The PDK used here is IHP SG13G2 with a modified .lib file: the timing, capacitance and power values were changed, while the .lef, .gds and wire RC files are unchanged. All results below are for the modified .lib, and differ from what the original PDK gives.

--- src/rtl/ser_dbg_master.sv ---
// UART debug master: 'W'/'R' commands received over 8N1 serial become one-cycle device-bus strobes.
// Latency: bus strobe 1 clk after the last command byte's mid-stop; response frames follow back-to-back.
// No backpressure: bytes arriving while a command executes or responds are dropped.
module ser_dbg_master #(
    parameter int unsigned CLK_DIV = 434,
    parameter int unsigned TIMEOUT = 1000000,
    parameter logic [3:0]  CTL_NOP = 4'd0,
    parameter logic [3:0]  CTL_RD  = 4'd1,
    parameter logic [3:0]  CTL_WR  = 4'd2
) (
    input  logic        clk,
    input  logic        rst,
    input  logic        ser_rxd,
    output logic        ser_txd,
    output logic [31:0] cop_addr_o,
    output logic [31:0] cop_data_o,
    output logic [3:0]  cop_mem_ctl_o,
    input  logic [31:0] cop_dout,
    output logic        busy_o
);
    localparam logic [15:0] BIT_M1  = 16'(CLK_DIV - 1);
    localparam logic [15:0] HALF_M1 = 16'(CLK_DIV / 2 - 1);
    localparam logic [31:0] TMO_MAX = 32'(TIMEOUT);

    typedef enum logic [1:0] {RX_HUNT, RX_START, RX_DATA, RX_STOP} rx_st_e;
    typedef enum logic [2:0] {ST_IDLE, ST_ADDR, ST_DATA, ST_BUS, ST_RDWAIT, ST_RESP} st_e;

    logic        rxd_meta_q, rxd_sync_q, rxd_prev_q;
    rx_st_e      rx_st_q, rx_st_d;
    logic [15:0] rx_cnt_q, rx_cnt_d;
    logic [3:0]  rx_bit_q, rx_bit_d;
    logic [7:0]  rx_sh_q, rx_sh_d;
    logic        rx_vld;

    st_e         st_q, st_d;
    logic        op_wr_q, op_wr_d;
    logic [2:0]  byte_cnt_q, byte_cnt_d;
    logic [31:0] tmo_q, tmo_d;
    logic [31:0] addr_q, addr_d, data_q, data_d;
    logic [31:0] tx_buf_q, tx_buf_d;
    logic [2:0]  tx_left_q, tx_left_d;
    logic        tx_busy_q, tx_busy_d;
    logic [9:0]  tx_sh_q, tx_sh_d;
    logic [3:0]  tx_bit_q, tx_bit_d;
    logic [15:0] tx_cnt_q, tx_cnt_d;
    logic        tx_load;

    // RX: edge-triggered start, glitch recheck at mid start bit, mid-bit sampling
    always_comb begin
        rx_st_d  = rx_st_q;
        rx_cnt_d = rx_cnt_q;
        rx_bit_d = rx_bit_q;
        rx_sh_d  = rx_sh_q;
        rx_vld   = 1'b0;
        unique case (rx_st_q)
            RX_HUNT: begin
                if (rxd_prev_q && !rxd_sync_q) begin
                    rx_st_d  = RX_START;
                    rx_cnt_d = '0;
                end
            end
            RX_START: begin
                if (rx_cnt_q == HALF_M1) begin
                    rx_cnt_d = '0;
                    rx_bit_d = '0;
                    rx_st_d  = rxd_sync_q ? RX_HUNT : RX_DATA;
                end else begin
                    rx_cnt_d = rx_cnt_q + 16'd1;
                end
            end
            RX_DATA: begin
                if (rx_cnt_q == BIT_M1) begin
                    rx_cnt_d = '0;
                    rx_sh_d  = {rxd_sync_q, rx_sh_q[7:1]};
                    rx_bit_d = rx_bit_q + 4'd1;
                    if (rx_bit_q == 4'd7) rx_st_d = RX_STOP;
                end else begin
                    rx_cnt_d = rx_cnt_q + 16'd1;
                end
            end
            RX_STOP: begin
                if (rx_cnt_q == BIT_M1) begin
                    rx_cnt_d = '0;
                    rx_st_d  = RX_HUNT;
                    rx_vld   = rxd_sync_q;
                end else begin
                    rx_cnt_d = rx_cnt_q + 16'd1;
                end
            end
            default: rx_st_d = RX_HUNT;
        endcase
    end

    always_comb begin
        st_d       = st_q;
        op_wr_d    = op_wr_q;
        byte_cnt_d = byte_cnt_q;
        tmo_d      = tmo_q;
        addr_d     = addr_q;
        data_d     = data_q;
        tx_buf_d   = tx_buf_q;
        tx_left_d  = tx_left_q;
        tx_busy_d  = tx_busy_q;
        tx_sh_d    = tx_sh_q;
        tx_bit_d   = tx_bit_q;
        tx_cnt_d   = tx_cnt_q;
        tx_load    = 1'b0;

        // TX: next queued frame loads in the same cycle the previous stop bit ends
        if (!tx_busy_q) begin
            tx_load = (tx_left_q != 3'd0);
        end else if (tx_cnt_q == BIT_M1) begin
            tx_cnt_d = '0;
            if (tx_bit_q == 4'd9) begin
                tx_load   = (tx_left_q != 3'd0);
                tx_busy_d = 1'b0;
            end else begin
                tx_sh_d  = {1'b1, tx_sh_q[9:1]};
                tx_bit_d = tx_bit_q + 4'd1;
            end
        end else begin
            tx_cnt_d = tx_cnt_q + 16'd1;
        end
        if (tx_load) begin
            tx_sh_d   = {1'b1, tx_buf_q[31:24], 1'b0};
            tx_buf_d  = {tx_buf_q[23:0], 8'h00};
            tx_left_d = tx_left_q - 3'd1;
            tx_bit_d  = '0;
            tx_cnt_d  = '0;
            tx_busy_d = 1'b1;
        end

        unique case (st_q)
            ST_IDLE: begin
                if (rx_vld) begin
                    if (rx_sh_q == 8'h57 || rx_sh_q == 8'h52) begin
                        op_wr_d    = (rx_sh_q == 8'h57);
                        byte_cnt_d = '0;
                        tmo_d      = '0;
                        st_d       = ST_ADDR;
                    end else begin
                        tx_buf_d  = {8'h15, 24'h0};
                        tx_left_d = 3'd1;
                        st_d      = ST_RESP;
                    end
                end
            end
            ST_ADDR, ST_DATA: begin
                if (rx_vld) begin
                    if (st_q == ST_ADDR) addr_d = {addr_q[23:0], rx_sh_q};
                    else                 data_d = {data_q[23:0], rx_sh_q};
                    tmo_d      = '0;
                    byte_cnt_d = byte_cnt_q + 3'd1;
                    if (byte_cnt_q == 3'd3) begin
                        byte_cnt_d = '0;
                        st_d = (st_q == ST_ADDR && op_wr_q) ? ST_DATA : ST_BUS;
                    end
                end else if (tmo_q == TMO_MAX) begin
                    tmo_d = '0;
                    st_d  = ST_IDLE;
                end else begin
                    tmo_d = tmo_q + 32'd1;
                end
            end
            ST_BUS: begin
                if (op_wr_q) begin
                    tx_buf_d  = {8'h06, 24'h0};
                    tx_left_d = 3'd1;
                    st_d      = ST_RESP;
                end else begin
                    st_d = ST_RDWAIT;
                end
            end
            ST_RDWAIT: begin
                tx_buf_d  = cop_dout;
                tx_left_d = 3'd4;
                st_d      = ST_RESP;
            end
            ST_RESP: begin
                if (tx_left_q == 3'd0 && !tx_busy_q) st_d = ST_IDLE;
            end
            default: st_d = ST_IDLE;
        endcase
    end

    always_ff @(posedge clk) begin
        if (rst) begin
            rxd_meta_q <= 1'b1;
            rxd_sync_q <= 1'b1;
            rxd_prev_q <= 1'b1;
            rx_st_q    <= RX_HUNT;
            rx_cnt_q   <= '0;
            rx_bit_q   <= '0;
            rx_sh_q    <= '0;
            st_q       <= ST_IDLE;
            op_wr_q    <= 1'b0;
            byte_cnt_q <= '0;
            tmo_q      <= '0;
            addr_q     <= '0;
            data_q     <= '0;
            tx_buf_q   <= '0;
            tx_left_q  <= '0;
            tx_busy_q  <= 1'b0;
            tx_sh_q    <= '1;
            tx_bit_q   <= '0;
            tx_cnt_q   <= '0;
        end else begin
            rxd_meta_q <= ser_rxd;
            rxd_sync_q <= rxd_meta_q;
            rxd_prev_q <= rxd_sync_q;
            rx_st_q    <= rx_st_d;
            rx_cnt_q   <= rx_cnt_d;
            rx_bit_q   <= rx_bit_d;
            rx_sh_q    <= rx_sh_d;
            st_q       <= st_d;
            op_wr_q    <= op_wr_d;
            byte_cnt_q <= byte_cnt_d;
            tmo_q      <= tmo_d;
            addr_q     <= addr_d;
            data_q     <= data_d;
            tx_buf_q   <= tx_buf_d;
            tx_left_q  <= tx_left_d;
            tx_busy_q  <= tx_busy_d;
            tx_sh_q    <= tx_sh_d;
            tx_bit_q   <= tx_bit_d;
            tx_cnt_q   <= tx_cnt_d;
        end
    end

    // Strobe and busy are decoded from state, gated so reset cycles never show a strobe
    assign ser_txd       = tx_sh_q[0];
    assign cop_addr_o    = addr_q;
    assign cop_data_o    = data_q;
    assign cop_mem_ctl_o = (!rst && st_q == ST_BUS) ? (op_wr_q ? CTL_WR : CTL_RD) : CTL_NOP;
    assign busy_o        = !rst && ((st_q == ST_ADDR && byte_cnt_q != 3'd0) || st_q == ST_DATA ||
                                    st_q == ST_BUS || st_q == ST_RDWAIT || st_q == ST_RESP);
endmodule

--- config.mk ---
export PLATFORM = ihp-sg13g2
export DESIGN_NAME = ser_dbg_master
export DESIGN_NICKNAME = d
export VERILOG_FILES = /design/src/rtl/ser_dbg_master.sv
export SDC_FILE = /design/constraint.sdc
export NUM_CORES = 1
export LEC_CHECK = 0
export ABC_CLOCK_PERIOD_IN_PS = 3300
export BUFFER_PORTS_ARGS = -buffer_cell sg13g2_buf_2
export CAP_MARGIN = 20
export CORE_AREA = 20 20 259 202
export DETAILED_ROUTE_END_ITERATION = 6
export DIE_AREA = 0 0 279 222
export HOLD_SLACK_MARGIN = 0.12
export LIB_FILES = /design/modified/sg13g2_stdcell_typ_1p20V_25C.lib
export PLACE_DENSITY = 0.64
export SLEW_MARGIN = 20
export SYNTH_ARGS = -nofsm -noshare
export SYNTH_HDL_FRONTEND = slang
export SYNTH_SLANG_ARGS = --single-unit
--- constraint.sdc ---
create_clock -name clk -period 3.3 [get_ports clk]
set_input_delay 0.165 -clock clk [delete_from_list [all_inputs] [get_ports clk]]
set_output_delay 0.165 -clock clk [all_outputs]
set_load 0.02 [all_outputs]
--- ihp-sg13g2_excerpts/config.mk ---
# Some lines of ihp-sg13g2/config.mk
# The design's config.mk overrides what is set with ?=.
export DONT_USE_CELLS += \
sg13g2_lgcp_1 \
sg13g2_sighold \
sg13g2_slgcp_1 \
sg13g2_dfrbp_2
export IO_PLACER_V ?= Metal2
export IO_PLACER_H ?= Metal3
export CORE_MARGIN ?= 17.5
export PLACE_DENSITY ?= 0.65
export MIN_ROUTING_LAYER    ?= Metal2
export MAX_ROUTING_LAYER    ?= Metal5
--- ihp-sg13g2_excerpts/tech.lef ---
# Some lines of ihp-sg13g2/lef/sg13g2_tech.lef
LAYER Metal1
  TYPE ROUTING ;
  DIRECTION HORIZONTAL ;
  PITCH 0.42 ;
  WIDTH 0.16 ;
END Metal1
LAYER Metal2
  TYPE ROUTING ;
  DIRECTION VERTICAL ;
  PITCH 0.48 ;
  WIDTH 0.20 ;
END Metal2
LAYER Metal3
  TYPE ROUTING ;
  DIRECTION HORIZONTAL ;
  PITCH 0.42 ;
  WIDTH 0.20 ;
END Metal3
LAYER Metal4
  TYPE ROUTING ;
  DIRECTION VERTICAL ;
  PITCH 0.48 ;
  WIDTH 0.20 ;
END Metal4
LAYER Metal5
  TYPE ROUTING ;
  DIRECTION HORIZONTAL ;
  PITCH 0.42 ;
  WIDTH 0.20 ;
END Metal5
# Some lines of ihp-sg13g2/lef/sg13g2_stdcell.lef
SITE CoreSite
  CLASS CORE ;
  SIZE 0.48 BY 3.78 ;
END CoreSite
--- ihp-sg13g2_excerpts/setRC.tcl ---
# Some lines of ihp-sg13g2/setRC.tcl
# Resistance in kohm and capacitance in pF, per um of wire. Final timing uses extracted values instead.
set_layer_rc -layer Metal2 -resistance 2.53519E-03 -capacitance 1.69121E-04
set_layer_rc -layer Metal3 -resistance 1.54329E-03 -capacitance 1.82832E-04
set_layer_rc -layer Metal4 -resistance 6.31424E-04 -capacitance 1.66454E-04
set_layer_rc -layer Metal5 -resistance 6.84051E-04 -capacitance 8.57431E-05
set_wire_rc -signal -resistance 2.07259E-03 -capacitance 1.73072E-04
set_wire_rc -clock -resistance 2.48603E-03 -capacitance 1.44812E-04
--- ihp-sg13g2_excerpts/modified/cells.lib ---
/* modified .lib: these are not the original PDK's values */
/* An excerpt, not the whole library; the values are the modified ones that the flow read. It holds,
   for a selection of cell families, the type with the most instances after synthesis of the first
   run. It also covers part of the worst setup path after synthesis of the first run. Delay tables
   are given for some arcs of that path, cut to the rows and columns near its slews and loads. Where
   several tables fit an arc's edges, the slowest sets its delay; tables that set no delay on this
   path are left out. The other tables are samples, cut to their first index points. Everything else
   is left out. */
/* /design/modified/sg13g2_stdcell_typ_1p20V_25C.lib (modified) */
library (sg13g2_stdcell_typ_1p20V_25C) {
  delay_model : table_lookup;
  capacitive_load_unit (1,pf);
  leakage_power_unit : "1pW";
  time_unit : "1ns";
  voltage_unit : "1V";
  nom_voltage : 1.2;
  power_lut_template (POWER_7x7ds1) {
    variable_1 : input_transition_time;
    variable_2 : total_output_net_capacitance;
  }
  lu_table_template (TIMING_DELAY_7x7ds1) {
    variable_1 : input_net_transition;
    variable_2 : total_output_net_capacitance;
  }
  power_lut_template (passive_POWER_7x1ds1) {
    variable_1 : input_transition_time;
  }
  cell (sg13g2_a21o_1) {
    area : 12.7008;
    pin (X) {
      direction : "output";
      function : "((A1*A2)+B1)";
      max_capacitance : 0.3;
      timing () {
        related_pin : "A2";
        timing_sense : positive_unate;
        timing_type : combinational;
        when : "!B1";
        cell_fall (TIMING_DELAY_7x7ds1) {
          index_1 ("0.0186, 0.0966");
          index_2 ("0.001, 0.0234, 0.039");
          values ( \
            "0.120664, 0.19804, 0.241456", \
            "0.158165, 0.23633, 0.279672" \
          );
        }
      }
    }
    pin (A1) {
      direction : "input";
      capacitance : 0.00255453;
    }
    pin (A2) {
      direction : "input";
      capacitance : 0.0026389;
    }
    pin (B1) {
      direction : "input";
      capacitance : 0.00247373;
    }
  }
  cell (sg13g2_a21oi_1) {
    area : 9.072;
    cell_leakage_power : 254.139;
    pin (Y) {
      direction : "output";
      function : "!((A1*A2)+B1)";
      max_capacitance : 0.3;
      internal_power () {
        related_pin : "B1";
        rise_power (POWER_7x7ds1) {
          index_1 ("0.0186, 0.0966, 0.174");
          index_2 ("0.001, 0.0234");
          values ( \
            "0.0019843, 0.00238021", \
            "0.00193171, 0.00216001", \
            "0.00206797, 0.00209228" \
          );
        }
      }
    }
    pin (A1) {
      direction : "input";
      capacitance : 0.00283308;
    }
    pin (A2) {
      direction : "input";
      capacitance : 0.00286652;
    }
    pin (B1) {
      direction : "input";
      capacitance : 0.00270559;
    }
  }
  cell (sg13g2_and2_1) {
    area : 9.072;
    cell_leakage_power : 320.631;
    pin (X) {
      direction : "output";
      function : "(A*B)";
      max_capacitance : 0.3;
      timing () {
        related_pin : "A";
        timing_sense : positive_unate;
        timing_type : combinational;
        cell_rise (TIMING_DELAY_7x7ds1) {
          index_1 ("0.0186, 0.0966, 0.174");
          index_2 ("0.001, 0.0234");
          values ( \
            "0.0596677, 0.121574", \
            "0.0886385, 0.151421", \
            "0.10765, 0.171176" \
          );
        }
      }
    }
    pin (A) {
      direction : "input";
      capacitance : 0.00251713;
    }
    pin (B) {
      direction : "input";
      capacitance : 0.00251076;
    }
  }
  cell (sg13g2_buf_1) {
    area : 7.2576;
    cell_leakage_power : 147.825;
    pin (X) {
      direction : "output";
      function : "A";
      max_capacitance : 0.3;
    }
    pin (A) {
      direction : "input";
      capacitance : 0.00215022;
    }
  }
  cell (sg13g2_buf_8) {
    area : 23.5872;
    pin (X) {
      direction : "output";
      function : "A";
      max_capacitance : 2.4;
      timing () {
        related_pin : "A";
        timing_sense : positive_unate;
        timing_type : combinational;
        cell_rise (TIMING_DELAY_7x7ds1) {
          index_1 ("0.0186, 0.0966");
          index_2 ("0.001, 0.1872");
          values ( \
            "0.049166, 0.113266", \
            "0.0824371, 0.147572" \
          );
        }
      }
    }
    pin (A) {
      direction : "input";
      capacitance : 0.00813749;
    }
  }
  cell (sg13g2_dfrbpq_1) {
    area : 48.9888;
    cell_leakage_power : 832.141;
    pin (Q) {
      direction : "output";
      function : "IQ";
      max_capacitance : 0.3;
      timing () {
        related_pin : "CLK";
        timing_sense : non_unate;
        timing_type : rising_edge;
        cell_fall (TIMING_DELAY_7x7ds1) {
          index_1 ("0.0186, 0.0966");
          index_2 ("0.001, 0.0234");
          values ( \
            "0.143485, 0.19448", \
            "0.178461, 0.229573" \
          );
        }
      }
    }
    pin (CLK) {
      direction : "input";
      capacitance : 0.00204956;
      internal_power () {
        rise_power (passive_POWER_7x1ds1) {
          index_1 ("0.0186, 0.0966");
          values ( \
            "0.0124829, 0.0120464" \
          );
        }
      }
    }
    pin (D) {
      direction : "input";
      capacitance : 0.00105052;
    }
    pin (RESET_B) {
      direction : "input";
      capacitance : 0.00376413;
    }
    ff (IQ,IQN) {
      clear : "RESET_B'";
      clocked_on : "CLK";
      next_state : "D";
    }
  }
  cell (sg13g2_inv_1) {
    area : 5.4432;
    cell_leakage_power : 132.307;
    pin (Y) {
      direction : "output";
      function : "!(A)";
      max_capacitance : 0.3;
      timing () {
        related_pin : "A";
        timing_sense : negative_unate;
        timing_type : combinational;
        cell_rise (TIMING_DELAY_7x7ds1) {
          index_1 ("0.0186, 0.0966");
          index_2 ("0.001, 0.0234, 0.039");
          values ( \
            "0.0154235, 0.0636727, 0.0961028", \
            "0.0298751, 0.0955342, 0.129256" \
          );
        }
      }
    }
    pin (A) {
      direction : "input";
      capacitance : 0.0026954;
    }
  }
  cell (sg13g2_mux2_1) {
    area : 18.144;
    cell_leakage_power : 674.969;
    pin (X) {
      direction : "output";
      function : "(!S*A0)+(S*A1)";
      max_capacitance : 0.3;
      timing () {
        related_pin : "S";
        timing_sense : negative_unate;
        timing_type : combinational;
        when : "(A0 * !A1)";
        cell_fall (TIMING_DELAY_7x7ds1) {
          index_1 ("0.0186, 0.0966");
          index_2 ("0.001, 0.0234");
          values ( \
            "0.102569, 0.151466", \
            "0.127274, 0.176118" \
          );
        }
      }
    }
    pin (A0) {
      direction : "input";
      capacitance : 0.00216883;
    }
    pin (A1) {
      direction : "input";
      capacitance : 0.00225;
    }
    pin (S) {
      direction : "input";
      capacitance : 0.00393924;
    }
  }
  cell (sg13g2_nand2_1) {
    area : 7.2576;
    cell_leakage_power : 216.926;
    pin (Y) {
      direction : "output";
      function : "!(A*B)";
      max_capacitance : 0.3;
      internal_power () {
        related_pin : "B";
        rise_power (POWER_7x7ds1) {
          index_1 ("0.0186, 0.0966");
          index_2 ("0.001, 0.0234, 0.039");
          values ( \
            "0.00161125, 0.00173311, 0.00171273", \
            "0.00148524, 0.00162067, 0.00162496" \
          );
        }
      }
    }
    pin (A) {
      direction : "input";
      capacitance : 0.00274163;
    }
    pin (B) {
      direction : "input";
      capacitance : 0.00282921;
    }
  }
  cell (sg13g2_nand4_1) {
    area : 10.8864;
    pin (Y) {
      direction : "output";
      function : "!(A*B*C*D)";
      max_capacitance : 0.3;
      timing () {
        related_pin : "D";
        timing_sense : negative_unate;
        timing_type : combinational;
        cell_fall (TIMING_DELAY_7x7ds1) {
          index_1 ("0.0186, 0.0966, 0.174");
          index_2 ("0.001, 0.0234");
          values ( \
            "0.0862746, 0.271326", \
            "0.113146, 0.301584", \
            "0.13156, 0.325973" \
          );
        }
      }
    }
    pin (A) {
      direction : "input";
      capacitance : 0.00272748;
    }
    pin (B) {
      direction : "input";
      capacitance : 0.00285982;
    }
    pin (C) {
      direction : "input";
      capacitance : 0.00287762;
    }
    pin (D) {
      direction : "input";
      capacitance : 0.00284937;
    }
  }
  cell (sg13g2_nor2_1) {
    area : 7.2576;
    cell_leakage_power : 130.19;
    pin (Y) {
      direction : "output";
      function : "!(A+B)";
      max_capacitance : 0.3;
    }
    pin (A) {
      direction : "input";
      capacitance : 0.00231092;
    }
    pin (B) {
      direction : "input";
      capacitance : 0.00221849;
    }
  }
  cell (sg13g2_nor4_1) {
    area : 10.8864;
    pin (Y) {
      direction : "output";
      function : "!(A+B+C+D)";
      max_capacitance : 0.3;
      timing () {
        related_pin : "B";
        timing_sense : negative_unate;
        timing_type : combinational;
        cell_rise (TIMING_DELAY_7x7ds1) {
          index_1 ("0.0186, 0.0966, 0.174");
          index_2 ("0.001, 0.0234");
          values ( \
            "0.12429, 0.423154", \
            "0.152359, 0.4526", \
            "0.17113, 0.476124" \
          );
        }
      }
    }
    pin (A) {
      direction : "input";
      capacitance : 0.00226993;
    }
    pin (B) {
      direction : "input";
      capacitance : 0.00228228;
    }
    pin (C) {
      direction : "input";
      capacitance : 0.00225897;
    }
    pin (D) {
      direction : "input";
      capacitance : 0.00215277;
    }
  }
  cell (sg13g2_o21ai_1) {
    area : 9.072;
    cell_leakage_power : 355.858;
    pin (Y) {
      direction : "output";
      function : "!((A1+A2)*B1)";
      max_capacitance : 0.3;
      timing () {
        related_pin : "A1";
        timing_sense : negative_unate;
        timing_type : combinational;
        cell_rise (TIMING_DELAY_7x7ds1) {
          index_1 ("0.0186, 0.0966");
          index_2 ("0.001, 0.0234, 0.039");
          values ( \
            "0.0588205, 0.196792, 0.291266", \
            "0.0839065, 0.225308, 0.320031" \
          );
        }
      }
    }
    pin (A1) {
      direction : "input";
      capacitance : 0.00340527;
    }
    pin (A2) {
      direction : "input";
      capacitance : 0.00337401;
    }
    pin (B1) {
      direction : "input";
      capacitance : 0.00324173;
    }
  }
  cell (sg13g2_or2_1) {
    area : 9.072;
    cell_leakage_power : 179.236;
    pin (X) {
      direction : "output";
      function : "(A+B)";
      max_capacitance : 0.3;
    }
    pin (A) {
      direction : "input";
      capacitance : 0.00237;
    }
    pin (B) {
      direction : "input";
      capacitance : 0.00220524;
    }
  }
  cell (sg13g2_or4_1) {
    area : 14.5152;
    pin (X) {
      direction : "output";
      function : "(A+B+C+D)";
      max_capacitance : 0.3;
      timing () {
        related_pin : "B";
        timing_sense : positive_unate;
        timing_type : combinational;
        cell_fall (TIMING_DELAY_7x7ds1) {
          index_1 ("0.0186, 0.0966, 0.174");
          index_2 ("0.001, 0.0234");
          values ( \
            "0.168632, 0.24948", \
            "0.193301, 0.274295", \
            "0.211721, 0.293282" \
          );
        }
      }
    }
    pin (A) {
      direction : "input";
      capacitance : 0.00248434;
    }
    pin (B) {
      direction : "input";
      capacitance : 0.00239726;
    }
    pin (C) {
      direction : "input";
      capacitance : 0.00236581;
    }
    pin (D) {
      direction : "input";
      capacitance : 0.002287;
    }
  }
  cell (sg13g2_tiehi) {
    area : 7.2576;
    cell_leakage_power : 121.939;
    pin (L_HI) {
      direction : "output";
      function : "1";
    }
  }
  cell (sg13g2_xnor2_1) {
    area : 14.5152;
    cell_leakage_power : 253.197;
    pin (Y) {
      direction : "output";
      function : "!(A^B)";
      max_capacitance : 0.3;
      timing () {
        related_pin : "A";
        timing_sense : non_unate;
        timing_type : combinational;
        cell_rise (TIMING_DELAY_7x7ds1) {
          index_1 ("0.0186, 0.0966");
          index_2 ("0.001, 0.0234, 0.039");
          values ( \
            "0.0516763, 0.177094, 0.26253", \
            "0.0778409, 0.207654, 0.293435" \
          );
        }
      }
    }
    pin (A) {
      direction : "input";
      capacitance : 0.00432878;
    }
    pin (B) {
      direction : "input";
      capacitance : 0.003918;
    }
  }
}
Results with the modified .lib:
# [Word level (Yosys, flattened, before mapping)]
# Cells that the tools add are included.
[totals] register_bits=201 latch_bits=0 ram_bits=0 romBits=0 inputBits=35 out_inout_bits=70 wordCells=153 n_memories=0
[classes] n_addsub=7 n_mul=0 div_mod_pow=0 n_lt_le_gt_ge=0 n_eq_ne=29 n_shift=0 muxes=59 bitwise=2 n_reduce_logical=37
[op_table] operator="$mux W32" count=8
[op_table] operator="$pmux W32 S3" count=1
[op_table] operator="$mux W16" count=4
[op_table] operator="$pmux W32 S2" count=1
[op_table] operator="$pmux W16 S3" count=1
[op_table] operator="$mux W3" count=14
[op_table] operator="$mux W9" count=4
[op_table] operator="$add A16 B1 Y16 const B" count=2
[op_table] operator="$add A32 B1 Y32 const B" count=1
[op_table] operator="$eq A16 B9 Y1 const B" count=2
[op_table] operator="$eq A32 B20 Y1 const B" count=1
[op_table] operator="$reduce_and A3 Y1" count=7
[op_table] operator="$ne A2 B2 Y1 const B" count=10
[op_table] operator="$eq A16 B8 Y1 const B" count=1
[op_table] operator="$eq A8 B7 Y1 const B" count=2
[op_table] operator="$mux W2" count=8
[op_table] operator="$pmux W3 S5" count=1
[op_table] operator="$mux W1" count=11
[op_table] operator="$eq A3 B2 Y1 const B" count=3
[op_table] operator="$pmux W3 S3" count=1
[op_table] operator="$add A4 B1 Y4 const B" count=2
[op_table] operator="$mux W4" count=2
[op_table] operator="$pmux W2 S4" count=1
[op_table] operator="$pmux W4 S2" count=1
[op_table] operator="other kinds (22)" count=45

# [Logic depth before layout (Yosys ltp)]
# Gate-level depths: netlist of the first run.
[logic_depth] ltp_word=8 ltp_mapped=12 mapped_depth_nobuf=6

# [Worst setup path after synthesis of the first run]
# No wires, ideal clock.
[synth_timing] path_kind="register -> register" start="register tx_cnt_q[12]" end="register tx_buf_q[13]" setup_ns=0.112 t_arrival_ns=1.296 t_required_ns=3.188 setup_slack_ns=1.892 stages_incl_launch_ff=9 n_path_buf=2 period_less_slack_ns=1.408 path_cell_list="dfrbpq_1 > nor4_1 > nand4_1 > or4_1 > a21oi_2 > buf_4 > buf_8 > mux2_1 > a21o_1"
[synth_via] elab_chain_cells=7 word_cells_on_any_way=8 classes_between="eq/ne (1); mux (7)"
[synth_rtl] item="start, declared" line_no="45" rtl="logic [15:0] tx_cnt_q, tx_cnt_d;"
[synth_rtl] item="start signal, assigned" line_no="226" rtl="tx_cnt_q <= tx_cnt_d;"
[synth_rtl] item="$eq A16 B9 Y1 (*)" line_no="112" rtl="end else if (tx_cnt_q == BIT_M1) begin"
[synth_rtl] item="$mux W1 (*)" line_no="112"
[synth_rtl] item="$mux W1 (*)" line_no="110" rtl="if (!tx_busy_q) begin"
[synth_rtl] item="$mux W32 (*)" line_no="124" rtl="if (tx_load) begin"
[synth_rtl] item="$mux W32" line_no="136" rtl="if (rx_sh_q == 8'h57 || rx_sh_q == 8'h52) begin"
[synth_rtl] item="$mux W32" line_no="135" rtl="if (rx_vld) begin"
[synth_rtl] item="$pmux W32 S3 (*)" line_no="133" rtl="unique case (st_q)"
[synth_rtl] item="end signal, assigned" line_no="221" rtl="tx_buf_q <= tx_buf_d;"
[synth_rtl] item="end, declared" line_no="40" rtl="logic [31:0] tx_buf_q, tx_buf_d;"
# Mark *: on every way between the ends. The rest lies on a longest branch, timed or not.
# A chain may end at the register's enable or synchronous reset.

# [Worst setup path in the final report of the first run]
[layout_timing] start="register rx_cnt_q[7]" end="register tmo_q[25]"
[layout_via] elab_chain_cells=5 word_cells_on_any_way=7 classes_between="eq/ne (2); mux (4); reduce/logical (1)"
[layout_rtl] item="start, declared" line_no="30" rtl="logic [15:0] rx_cnt_q, rx_cnt_d;"
[layout_rtl] item="start signal, assigned" line_no="212" rtl="rx_cnt_q <= rx_cnt_d;"
[layout_rtl] item="$eq A16 B9 Y1 (*)" line_no="82" rtl="if (rx_cnt_q == BIT_M1) begin"
[layout_rtl] item="$mux W1 (*)" line_no="82"
[layout_rtl] item="$mux W1 (*)" line_no="55" rtl="unique case (rx_st_q)"
[layout_rtl] item="$mux W32 or $ne A2 B2 Y1 (tied branches)"
[layout_rtl] item="$pmux W32 S2 or $reduce_and A3 Y1 (tied branches)"
[layout_rtl] item="end signal, assigned" line_no="218" rtl="tmo_q <= tmo_d;"
[layout_rtl] item="end, declared" line_no="38" rtl="logic [31:0] tmo_q, tmo_d;"
# Marks and branches as above.

# [Cells and area after synthesis of the first run, for the excerpt's cell types]
[synth_cells_by_type] cell="dfrbpq_1" count=201 area_um2=9846.7
[synth_cells_by_type] cell="nand2_1" count=195 area_um2=1415.2
[synth_cells_by_type] cell="a21oi_1" count=109 area_um2=988.8
[synth_cells_by_type] cell="nor2_1" count=74 area_um2=537.1
[synth_cells_by_type] cell="and2_1" count=56 area_um2=508.0
[synth_cells_by_type] cell="buf_1" count=50 area_um2=362.9
[synth_cells_by_type] cell="inv_1" count=50 area_um2=272.2
[synth_cells_by_type] cell="mux2_1" count=40 area_um2=725.8
[synth_cells_by_type] cell="o21ai_1" count=38 area_um2=344.7
[synth_cells_by_type] cell="a21o_1" count=37 area_um2=469.9
[synth_cells_by_type] cell="xnor2_1" count=29 area_um2=420.9
[synth_cells_by_type] cell="nand4_1" count=25 area_um2=272.2
[synth_cells_by_type] cell="nor4_1" count=13 area_um2=141.5
[synth_cells_by_type] cell="or2_1" count=8 area_um2=72.6
[synth_cells_by_type] cell="or4_1" count=5 area_um2=72.6
[synth_cells_by_type] cell="buf_8" count=3 area_um2=70.8
[synth_cells_by_type] cell="tiehi" count=1 area_um2=7.3
[synth_cells_by_type] cell="other types (19)" count=220 area_um2=2467.5
[synth_cells_by_type] cell="total" count=1154 area_um2=18996.7

# [Slew, load and delay along the worst setup path after synthesis of the first run]
# No wires, ideal clock.
[synth_launch] path_kind="register -> register" launch_clock_arrival_ns=0.0000
[synth_path_arcs] cell="dfrbpq_1" arc="CLK to Q" edge_in_out="rise to fall" input_slew_ns=0.0000 fanout=5 load_cap_pF=0.0147 cell_delay_ns=0.1663
[synth_path_arcs] cell="nor4_1" arc="B to Y" edge_in_out="fall to rise" input_slew_ns=0.0500 fanout=1 load_cap_pF=0.0030 cell_delay_ns=0.1618
[synth_path_arcs] cell="nand4_1" arc="D to Y" edge_in_out="rise to fall" input_slew_ns=0.1282 fanout=3 load_cap_pF=0.0098 cell_delay_ns=0.1960
[synth_path_arcs] cell="or4_1" arc="B to X" edge_in_out="fall to fall" input_slew_ns=0.1532 fanout=3 load_cap_pF=0.0112 cell_delay_ns=0.2437
[synth_path_arcs] cell="a21oi_2" arc="A2 to Y" edge_in_out="fall to rise" input_slew_ns=0.0638 fanout=2 load_cap_pF=0.0059 cell_delay_ns=0.0982
[synth_path_arcs] cell="buf_4" arc="A to X" edge_in_out="rise to rise" input_slew_ns=0.0708 fanout=10 load_cap_pF=0.0446 cell_delay_ns=0.1186
[synth_path_arcs] cell="buf_8" arc="A to X" edge_in_out="rise to rise" input_slew_ns=0.0545 fanout=10 load_cap_pF=0.0398 cell_delay_ns=0.0779
[synth_path_arcs] cell="mux2_1" arc="S to X" edge_in_out="rise to fall" input_slew_ns=0.0304 fanout=1 load_cap_pF=0.0026 cell_delay_ns=0.1098
[synth_path_arcs] cell="a21o_1" arc="A2 to X" edge_in_out="fall to fall" input_slew_ns=0.0253 fanout=1 load_cap_pF=0.0011 cell_delay_ns=0.1241
[synth_capture] t_arrival_ns=1.2964 t_required_ns=3.1884 setup_slack_ns=1.8920

Results with the modified .lib:
==> results of run 1 <==
[synth_stat cells, drive strengths merged]
| library cell | number |
|---|---|
| a21oi | 113 |
| nor2b | 13 |
| nand4 | 25 |
| tielo | 1 |
| a21o | 37 |
| a221oi | 20 |
| nand3 | 41 |
| or3 | 7 |
| inv | 50 |
| xor2 | 13 |
| or2 | 8 |
| nand2 | 196 |
| and4 | 9 |
| tiehi | 1 |
| dfrbpq | 201 |
| nor2 | 75 |
| mux2 | 40 |
| buf | 99 |
| nor3 | 29 |
| nand2b | 14 |
| or4 | 5 |
| and2 | 56 |
| and3 | 8 |
| o21ai | 38 |
| xnor2 | 29 |
| a22oi | 1 |
| nand3b | 5 |
| nor4 | 20 |
[per-layer routing]
layer,track usage,up-vias,routed length (um)
Metal1,-,4507,-
Metal2,0.1694,3650,17630
Metal3,0.1253,94,16340
Metal4,0,3,422
Metal5,0,-,58
[metrics by stage]
step	instance area [sq um]	util	power [mW]	hold WS, ps	instances
final	22690	0.5353	6.687	142.5	1483
after global routing	22690	0.5353	6.922	121.5	1483
after CTS	22620	0.5337	6.728	121.3	1479
after detailed placement	21020	0.4959	4.770	255.0	1432
after global placement	21020	0.4959	4.762	249.0	1432
after floorplan	20460	-	4.625	241.7	1355
[cells by family after synthesis]
| family | share of synthesized area |
|---|---|
| and+or+nand+nor | 0.2351 |
| AOI/OAI and AO/OA | 0.1138 |
| DFF | 0.5183 |
| buffers and inverters | 0.06170 |
| xor gates and xnor gates | 0.03209 |
| muxes | 0.03820 |
| other | 0.0007641 |
[worst max-delay path: stages (launching register included)]
cell	delay, ps
dfrbpq_1	220
nor2b_1	160
and4_1	240
nand3_1	230
buf_1	180
buf_1	120
buf_1	130
o21ai_1	330
buf_1	170
buf_1	130
nor2_1	60
mux2_1	80
[area by class of cell]
cell class	count	area (sq um)	share of cell area
Clock buffer	34	1395	0.06151
Inverter	50	272.2	0.01200
Timing Repair Buffer	192	1724	0.07598
Sequential cell	201	9847	0.4341
Clock inverter	1	10.89	0.0004799
Tie cell	203	1473	0.06494
Multi-Input combinational cell	802	7963	0.3510
[flip-flops by register name, indices dropped and copies added (netlist names), 8 cells and up]
| signal | cells |
|---|---|
| rx_cnt_q | 16 |
| tx_buf_q | 32 |
| cop_addr_o | 32 |
| tmo_q | 32 |
| tx_sh_q | 9 |
| tx_cnt_q | 16 |
| cop_data_o | 32 |
| rx_sh_q | 8 |
[power by group]
group / internal [mW] / total (mW) / switching, mW
Clock: 1.30 / 1.93 / 0.624
Sequential: 4.00 / 4.06 / 0.0664
Combinational: 0.271 / 0.694 / 0.423
Total: 5.57 / 6.69 / 1.11
[how the worst max path moves through the flow]
stage / start / to / cells after the start
2_1_floorplan: tx_cnt_q[12] / tx_buf_q[13] / 8
3_3_place_gp: rx_cnt_q[7] / tmo_q[13] / 11
3_5_place_dp: rx_cnt_q[7] / tmo_q[25] / 11
4_1_cts: rx_cnt_q[7] / tmo_q[25] / 11
5_1_grt: rx_cnt_q[7] / cop_data_o[23] / 8
6_report: rx_cnt_q[7] / tmo_q[25] / 11
[what timing repair did]
action | 4_1_cts | 5_1_grt
hold buffers | 12 | 4
endpoints found under the setup margin | 0 | 0
endpoints found under the hold margin | 12 | 4
==> metrics.yaml, run 1 <==
post-cts-setup-buffers: 0
mostFrequentLayoutCells: "201 x dfrbpq_1, 201 x tiehi, 195 x nand2_1"
r2r_start: "rx_cnt_q[7]"
yosys.cell_types.count: 36
tns_ps: 0
hold_viol: 0
root_buffer: "buf_8"
grt_pass1_wl_um: 54790
ios: 105
status: "complete, no violations"
start_kind: "flop"
grt_usage: 0.07257
post-place-ws_ps: 1170
coreArea_sq_um: 42380
die_h_um: 222
yosysSeqAreaShare: 0.5183
clock.fmax_mhz: 465.5
final_antenna_net_count: 0
leakage_nw: 2720
htreeDepth: 2
synth_cells: 1154
hold_path_depth: 3
hp-class: "input port to flop"
clockBufferDepth: 3
synth_largest_area_cell: "dfrbpq_1"
via_count: 8254
worstPathArrival_ps: 2290
cap_violations: 0
drtIter0Drc: 318
tapCellCount: 0
rsz0062_at_grt: "no"
slew-limit-headroom: 0.7610
syn_avg_cell_area_sq_um: 16.46
dp.final_hpwl_um: 26350
rows: 47
drv_fanout: 0
worst-r2r-cell-count: 11
grt_pass1_vias: 8723
dr.pass1.iters: 4
maxSlewViolCount: 0
min-delay-start: "cop_dout[12]"
netlist_area_sq_um: 19000
fp.dieArea_sq_um: 61940
die_w_um: 279
antenna_found_initial: 0
min_period_ps: 2148
clock-sinks: 201
num-nets-final: 1516
r2r_setup_slack_ps: 1150
setup-violations-final: 0
area_growth_pct: 19.42
power_density_nw_per_um2: 294.8
layout_setup_ws_ps: 1152
clk_latency_ps: 250
tightest_slew_ps: 599.2
hold-path-endpoint: "tx_buf_q[12]"
r2r-end: "tmo_q[25]"
endpoint_kind: "flop"
cts_made_buffers: 31
yosysWarnings: 1
ys_top_cells_by_area: "dfrbpq_1 52%, nand2_1 7.4%, a21oi_1 5.2%, mux2_1 3.8%, nor2_1 2.8%"
path_max_fanout: 8
diodes: 0
cts_resized: 0
port_buffers: 102
grt_max_degree: 9
clkTransAtPathRegs_ps: 20
viasPerCell: 5.566
critPathRequiredTime_ps: 3440
drt-total-wl_um: 34450
irDropWorstVdd_mv: 5.120
worst-setup-path-type: "flop to flop"
yosys_register_bits: 201
cts_tree: "built"
gr-total-overflow: 0
drc: 0
fill_cells: 2373
finClkSkew_ps: 6.501
fin_crit_sh: 0.6510
gp_congestion: 0.5022
synth_top_area_share: 0.5183
start_util: 0.4482
wl_per_cell_um: 23.23
drive_gt1_frac: 0.1011
Note: power is estimated with default switching activity, not from simulation.
==> run 2: changes to the inputs <==
--- a/config.mk
+++ b/config.mk
@@ -5,7 +5,7 @@
 export SDC_FILE = /design/constraint.sdc
 export NUM_CORES = 1
 export LEC_CHECK = 0
-export ABC_CLOCK_PERIOD_IN_PS = 3300
+export ABC_CLOCK_PERIOD_IN_PS = 2000
 export BUFFER_PORTS_ARGS = -buffer_cell sg13g2_buf_2
 export CAP_MARGIN = 20
 export CORE_AREA = 20 20 259 202
==> constraint.sdc (replaced) <==
create_clock -name clk -period 2 [get_ports clk]
set_input_delay 0.1 -clock clk [delete_from_list [all_inputs] [get_ports clk]]
set_output_delay 0.1 -clock clk [all_outputs]
set_load 0.02 [all_outputs]
Results with the modified .lib:
==> metrics.yaml, run 2 (synthesis results as in run 1) <==
die_w_um: 279
hold-path-endpoint: "tx_buf_q[25]"
fill_cells: 2358
final_area_sq_um: 23100
coreArea_sq_um: 42380
r2r_setup_slack_ps: 200
status: "complete, no violations"
drt-total-wl_um: 34840
wl_per_cell_um: 22.98
fp.dieArea_sq_um: 61940
via_count: 8418
tightest_slew_ps: 439.3
grt_usage: 0.07350
clkTransAtPathRegs_ps: 20
start_kind: "flop"
grt_pass1_vias: 8892
gp_congestion: 0.5039
grt_max_degree: 9
rsz0062_at_grt: "no"
root_buffer: "buf_8"
antenna_found_initial: 0
place_inst: 1448
drv_fanout: 0
layout_setup_ws_ps: 203.3
worst-r2r-cell-count: 9
gr-total-overflow: 0
holdWs_ps: 223.4
drive_gt1_frac: 0.1009
r2r-end: "tmo_q[20]"
power_density_nw_per_um2: 480.2
setup-violations-final: 0
critPathRequiredTime_ps: 2130
hp-class: "input port to flop"
placed_area_sq_um: 21150
ios: 105
leakage_nw: 2668
maxSlewViolCount: 0
viasPerCell: 5.553
dp.final_hpwl_um: 26970
final_core_util: 0.5450
hold_path_depth: 5
final_antenna_net_count: 0
hold_viol: 0
slew-limit-headroom: 0.8248
clock.fmax_mhz: 556.6
clock-sinks: 201
area_growth_pct: 21.59
cts_made_buffers: 31
worst-setup-path-type: "flop to flop"
start_util: 0.4482
drtIter0Drc: 308
endpoint_kind: "flop"
fin_crit_sh: 0.8984
tns_ps: 0
irDropWorstVdd_mv: 9.510
drc: 0
diodes: 0
clockBufferDepth: 3
htreeDepth: 2
mostFrequentLayoutCells: "201 x dfrbpq_1, 201 x tiehi, 195 x nand2_1"
min-delay-start: "cop_dout[25]"
die_h_um: 222
dr.pass1.iters: 4
r2r_start: "rx_cnt_q[7]"
worstSetupStartpoint: "rx_cnt_q[7]"
clk_latency_ps: 250
cts_tree: "built"
path_max_fanout: 8
instances_no_fill: 1516
total_power_mw: 11.09
rows: 47
min_period_ps: 1797
cap_violations: 0
grt_pass1_wl_um: 55610
port_buffers: 102
worstPathArrival_ps: 1930
num-nets-final: 1549
finClkSkew_ps: 5.910
post-place-ws_ps: 228.0
tapCellCount: 0
run 2: changes by cell type in the layout (fill, tap and decap cells not counted):
cell,previous run,this run
dlygate4sd3_1,16,33
buf_2,102,104
buf_1,75,88
buf_8,5,6
run 2: final cells by class:
class / count / area (sq um) / share of cell area
flip-flops and latches: 201 / 9847 / 0.4263
clock inverters: 1 / 10.89 / 0.0004713
tie cells: 203 / 1473 / 0.06378
repair buffers: 225 / 2137 / 0.09253
inverters: 50 / 272.2 / 0.01178
multi-input cells: 802 / 7963 / 0.3447
clock buffers: 34 / 1395 / 0.06040
run 2: report_power, final:
part / switching [mW] / internal [mW]
registers: 0.115 / 6.59
clock network: 1.04 / 2.15
logic: 0.707 / 0.481
run 2: what timing repair did:
item,CTS,global route
resized for setup,0,0
setup buffers,0,0
endpoints found under the setup margin,0,0
endpoints found under the hold margin,34,0
hold buffers,33,0
run 2: layer usage:
| metal | vias up | global-route usage | wire [um] |
|---|---|---|---|
| Metal5 | - | 0 | 0 |
| Metal4 | 0 | 0 | 566 |
| Metal3 | 99 | 0.1221 | 16100 |
| Metal2 | 3750 | 0.1777 | 18170 |
| Metal1 | 4569 | - | - |
run 2: how the worst max path moves through the flow:
stage,end,cells after the start
after global placement,cop_addr_o[6],9
after floorplan,tx_buf_q[13],8
after global routing,cop_data_o[30],10
after CTS,cop_data_o[30],10
after detailed placement,cop_data_o[30],10
final,tmo_q[20],9
run 2: worst max-delay path: stages, from the launching register on:
cell	delay (ps)
dfrbpq_1	200
nor2b_1	170
and4_1	250
nand3_1	100
buf_1	150
buf_1	120
a221oi_1	270
buf_1	190
a21o_1	160
a21oi_1	70
==> run 3: changes to the inputs <==
--- a/config.mk
+++ b/config.mk
@@ -5,15 +5,16 @@
 export SDC_FILE = /design/constraint.sdc
 export NUM_CORES = 1
 export LEC_CHECK = 0
+export ABC_AREA = 1
 export ABC_CLOCK_PERIOD_IN_PS = 2000
 export BUFFER_PORTS_ARGS = -buffer_cell sg13g2_buf_2
 export CAP_MARGIN = 20
-export CORE_AREA = 20 20 259 202
+export CORE_AREA = 20 20 250 196
 export DETAILED_ROUTE_END_ITERATION = 6
-export DIE_AREA = 0 0 279 222
+export DIE_AREA = 0 0 270 216
 export HOLD_SLACK_MARGIN = 0.12
 export LIB_FILES = /design/modified/sg13g2_stdcell_typ_1p20V_25C.lib
-export PLACE_DENSITY = 0.64
+export PLACE_DENSITY = 0.65
 export SLEW_MARGIN = 20
 export SYNTH_ARGS = -nofsm -noshare
 export SYNTH_HDL_FRONTEND = slang
Results with the modified .lib:
==> metrics.yaml, run 3 <==
die_w_um: 270
slowest_delay_ps: 200
dr.pass1.iters: 4
ios: 105
r2r-end: "tmo_q[12]"
coreArea_sq_um: 39030
die_h_um: 216
critPathTopFamily: "buffers and inverters"
synth_top_area_share: 0.5578
synthTopCellsByCount: "208 x inv_1, 201 x dfrbpq_1, 157 x o21ai_1"
via_count: 8201
path_max_fanout: 3
antenna_found_initial: 0
min-delay-start: "cop_dout[26]"
drt-total-wl_um: 32030
maxSlewViolCount: 0
endpoint_kind: "flop"
wl_per_cell_um: 20.06
tapCellCount: 0
r2r_start: "rx_cnt_q[7]"
post-place-ws_ps: 77.32
num-nets-final: 1630
cap_violations: 0
fin_crit_sh: 0.9652
ys.flop_type: "dfrbpq_1"
start_kind: "flop"
r2r_setup_slack_ps: 70
drv_fanout: 0
instances_no_fill: 1597
start_util: 0.4523
power_density_nw_per_um2: 438.2
drc: 0
clockBufferDepth: 3
min_period_ps: 1930
mostFrequentLayoutCells: "207 x inv_1, 201 x tiehi, 200 x dfrbpq_1"
clk_latency_ps: 260
clkTransAtPathRegs_ps: 20
hold_path_depth: 4
crit_chain: "inv_4 > nor2_2 > nand3_1 > nor2b_2 > nand3_1 > buf_4 > nand2_2 > nand4_1 > buf_2 > buf_1 > buf_1 > buf_1 > buf_1 > buf_1 > buf_1 > buf_1 > buf_1 > buf_1 > buf_1 > buf_1 > nor2_2 > nor2_1 > nor3_1"
clock.fmax_mhz: 518.0
synth_largest_area_cell: "dfrbpq_1"
htreeDepth: 2
worstPathArrival_ps: 2060
cts_tree: "built"
total_power_mw: 9.848
grt_max_degree: 9
synth-xor-area-share: 0.006578
rows: 45
yosysSeqAreaShare: 0.5578
leakage_nw: 2297
hold-path-endpoint: "tx_buf_q[26]"
status: "complete, no violations"
synth_cells: 1167
drive_gt1_frac: 0.1183
wirelength_metal2_um: 16690
cp_slowest_cell: "dfrbpq_1"
diodes: 0
irDropWorstVdd_mv: 8.147
critPathRequiredTime_ps: 2130
yosysMostFrequentCell: "inv_1"
cp_common_cell: "buf_1"
layout_commonest_cell: "inv_1"
worst-r2r-cell-count: 23
synthMuxAreaShare: 0
gp_congestion: 0.5237
setup-violations-final: 0
place_inst: 1499
slew-limit-headroom: 0.8685
root_buffer: "buf_8"
dp.final_hpwl_um: 24370
metal3_length_um: 15000
wl_metal4_um: 332
yosys.cell_types.count: 32
yosys_register_bits: 201
yosysWarnings: 1
yosys.area_share.simple: 0.2030
hold_viol: 0
rsz0062_at_grt: "yes"
ys_top_cells_by_area: "dfrbpq_1 56%, o21ai_1 8.1%, inv_1 6.4%, nand2_1 5.6%, a21oi_1 4.9%"
gr-total-overflow: 0
fp.dieArea_sq_um: 58320
viasPerCell: 5.135
synth_comb_area_leader: "simple AND/OR/NAND/NOR gates"
layout_setup_ws_ps: 69.56
netlist_area_sq_um: 17650
grt_usage: 0.07012
port_buffers: 102
tightest_slew_ps: 329.8
drtIter0Drc: 274
cp.buffers_inverters: 14
synth-compound-area-share: 0.1419
grt_pass1_vias: 8367
clock-sinks: 201
worst-setup-path-type: "flop to flop"
final_antenna_net_count: 0
finClkSkew_ps: 9.018
cts_made_buffers: 31
area_growth_pct: 27.32
fill_cells: 2176
grt_pass1_wl_um: 50470
hp-class: "input port to flop"
syn_avg_cell_area_sq_um: 15.13
run 3: changes by cell type in the layout (fill, tap and decap cells not counted), moves of 16 or more:
cell | previous run | this run
a21o_1 | 37 | 6
and2_1 | 56 | 7
inv_1 | 50 | 207
mux2_1 | 40 | 0
nand2_1 | 195 | 133
nor2_1 | 74 | 102
nor3_1 | 28 | 44
o21ai_1 | 38 | 157
xnor2_1 | 29 | 8
run 3: worst reg2reg max path, stage by stage (launching register included):
cell and delay [ps]:
dfrbpq_1 200, inv_4 30, nor2_2 50, nand3_1 90, nor2b_2 100, nand3_1 100, buf_4 90, nand2_2 40
nand4_1 160, buf_2 110, buf_1 60, buf_1 60, buf_1 50, buf_1 50, buf_1 50, buf_1 50
buf_1 50, buf_1 60, buf_1 60, buf_1 60, buf_1 70, nor2_2 70, nor2_1 50, nor3_1 90
run 3: cells by family (layout without fill, tap and decap cells):
kind of cell | after synthesis | after routing
buffers and inverters | 267 | 496
AO/OA/AOI/OAI | 269 | 269
AND/OR/NAND/NOR | 420 | 420
other | 2 | 203
flip-flops | 201 | 201
XOR/XNOR | 8 | 8
run 3: area by class of cell:
cell class	count	area (sq um)	share of cell area
clock buffer	34	1395	0.06208
sequential	201	9849	0.4382
tie	203	1473	0.06555
timing repair buffer	243	2283	0.1016
clock inverter	1	10.89	0.0004843
multi-input combinational	697	6242	0.2777
inverter	218	1225	0.05449
run 3: what timing repair did:
action,CTS,global route
endpoints found under the hold margin,34,0
setup endpoints to repair,0,8
setup buffers,0,30
resized for setup,0,11
hold buffers,33,0
run 3: stage by stage:
step	util	TNS, ps	instance area [sq um]	hold slack (ps)
after floorplan	-	0	19110	190.9
after global placement	0.5192	0	20260	244.7
after detailed placement	0.5192	0	20260	245.5
after CTS	0.5690	0	22210	122.5
after global routing	0.5759	-544.0	22480	139.0
final	0.5759	0	22480	135.9
run 3: power by group:
part / switching (mW) / internal, mW / total (mW)
combinational: 0.234 / 0.129 / 0.363
sequential: 0.0288 / 6.26 / 6.29
clock: 1.04 / 2.15 / 3.19
total: 1.30 / 8.54 / 9.85
run 3: how the worst max path moves through the flow:
stage,from,to,slack [ps],cells after the start
CTS,rx_cnt_q[6],tmo_q[31],80,13
global placement,rx_cnt_q[6],tmo_q[31],140,13
finish,rx_cnt_q[7],tmo_q[12],70,23
detailed placement,rx_cnt_q[6],tmo_q[31],80,13
global route,rx_cnt_q[5],tmo_q[20],-120,18
floorplan,rx_cnt_q[7],tmo_q[31],360,14
run 3: per-layer routing:
metal   track usage  share of wire  vias up
Metal2       0.1598           0.52     3535
Metal3       0.1238           0.47       75
Metal4            0          0.010        2
Metal5            0        0.00012        -
Metal1            -              -     4589
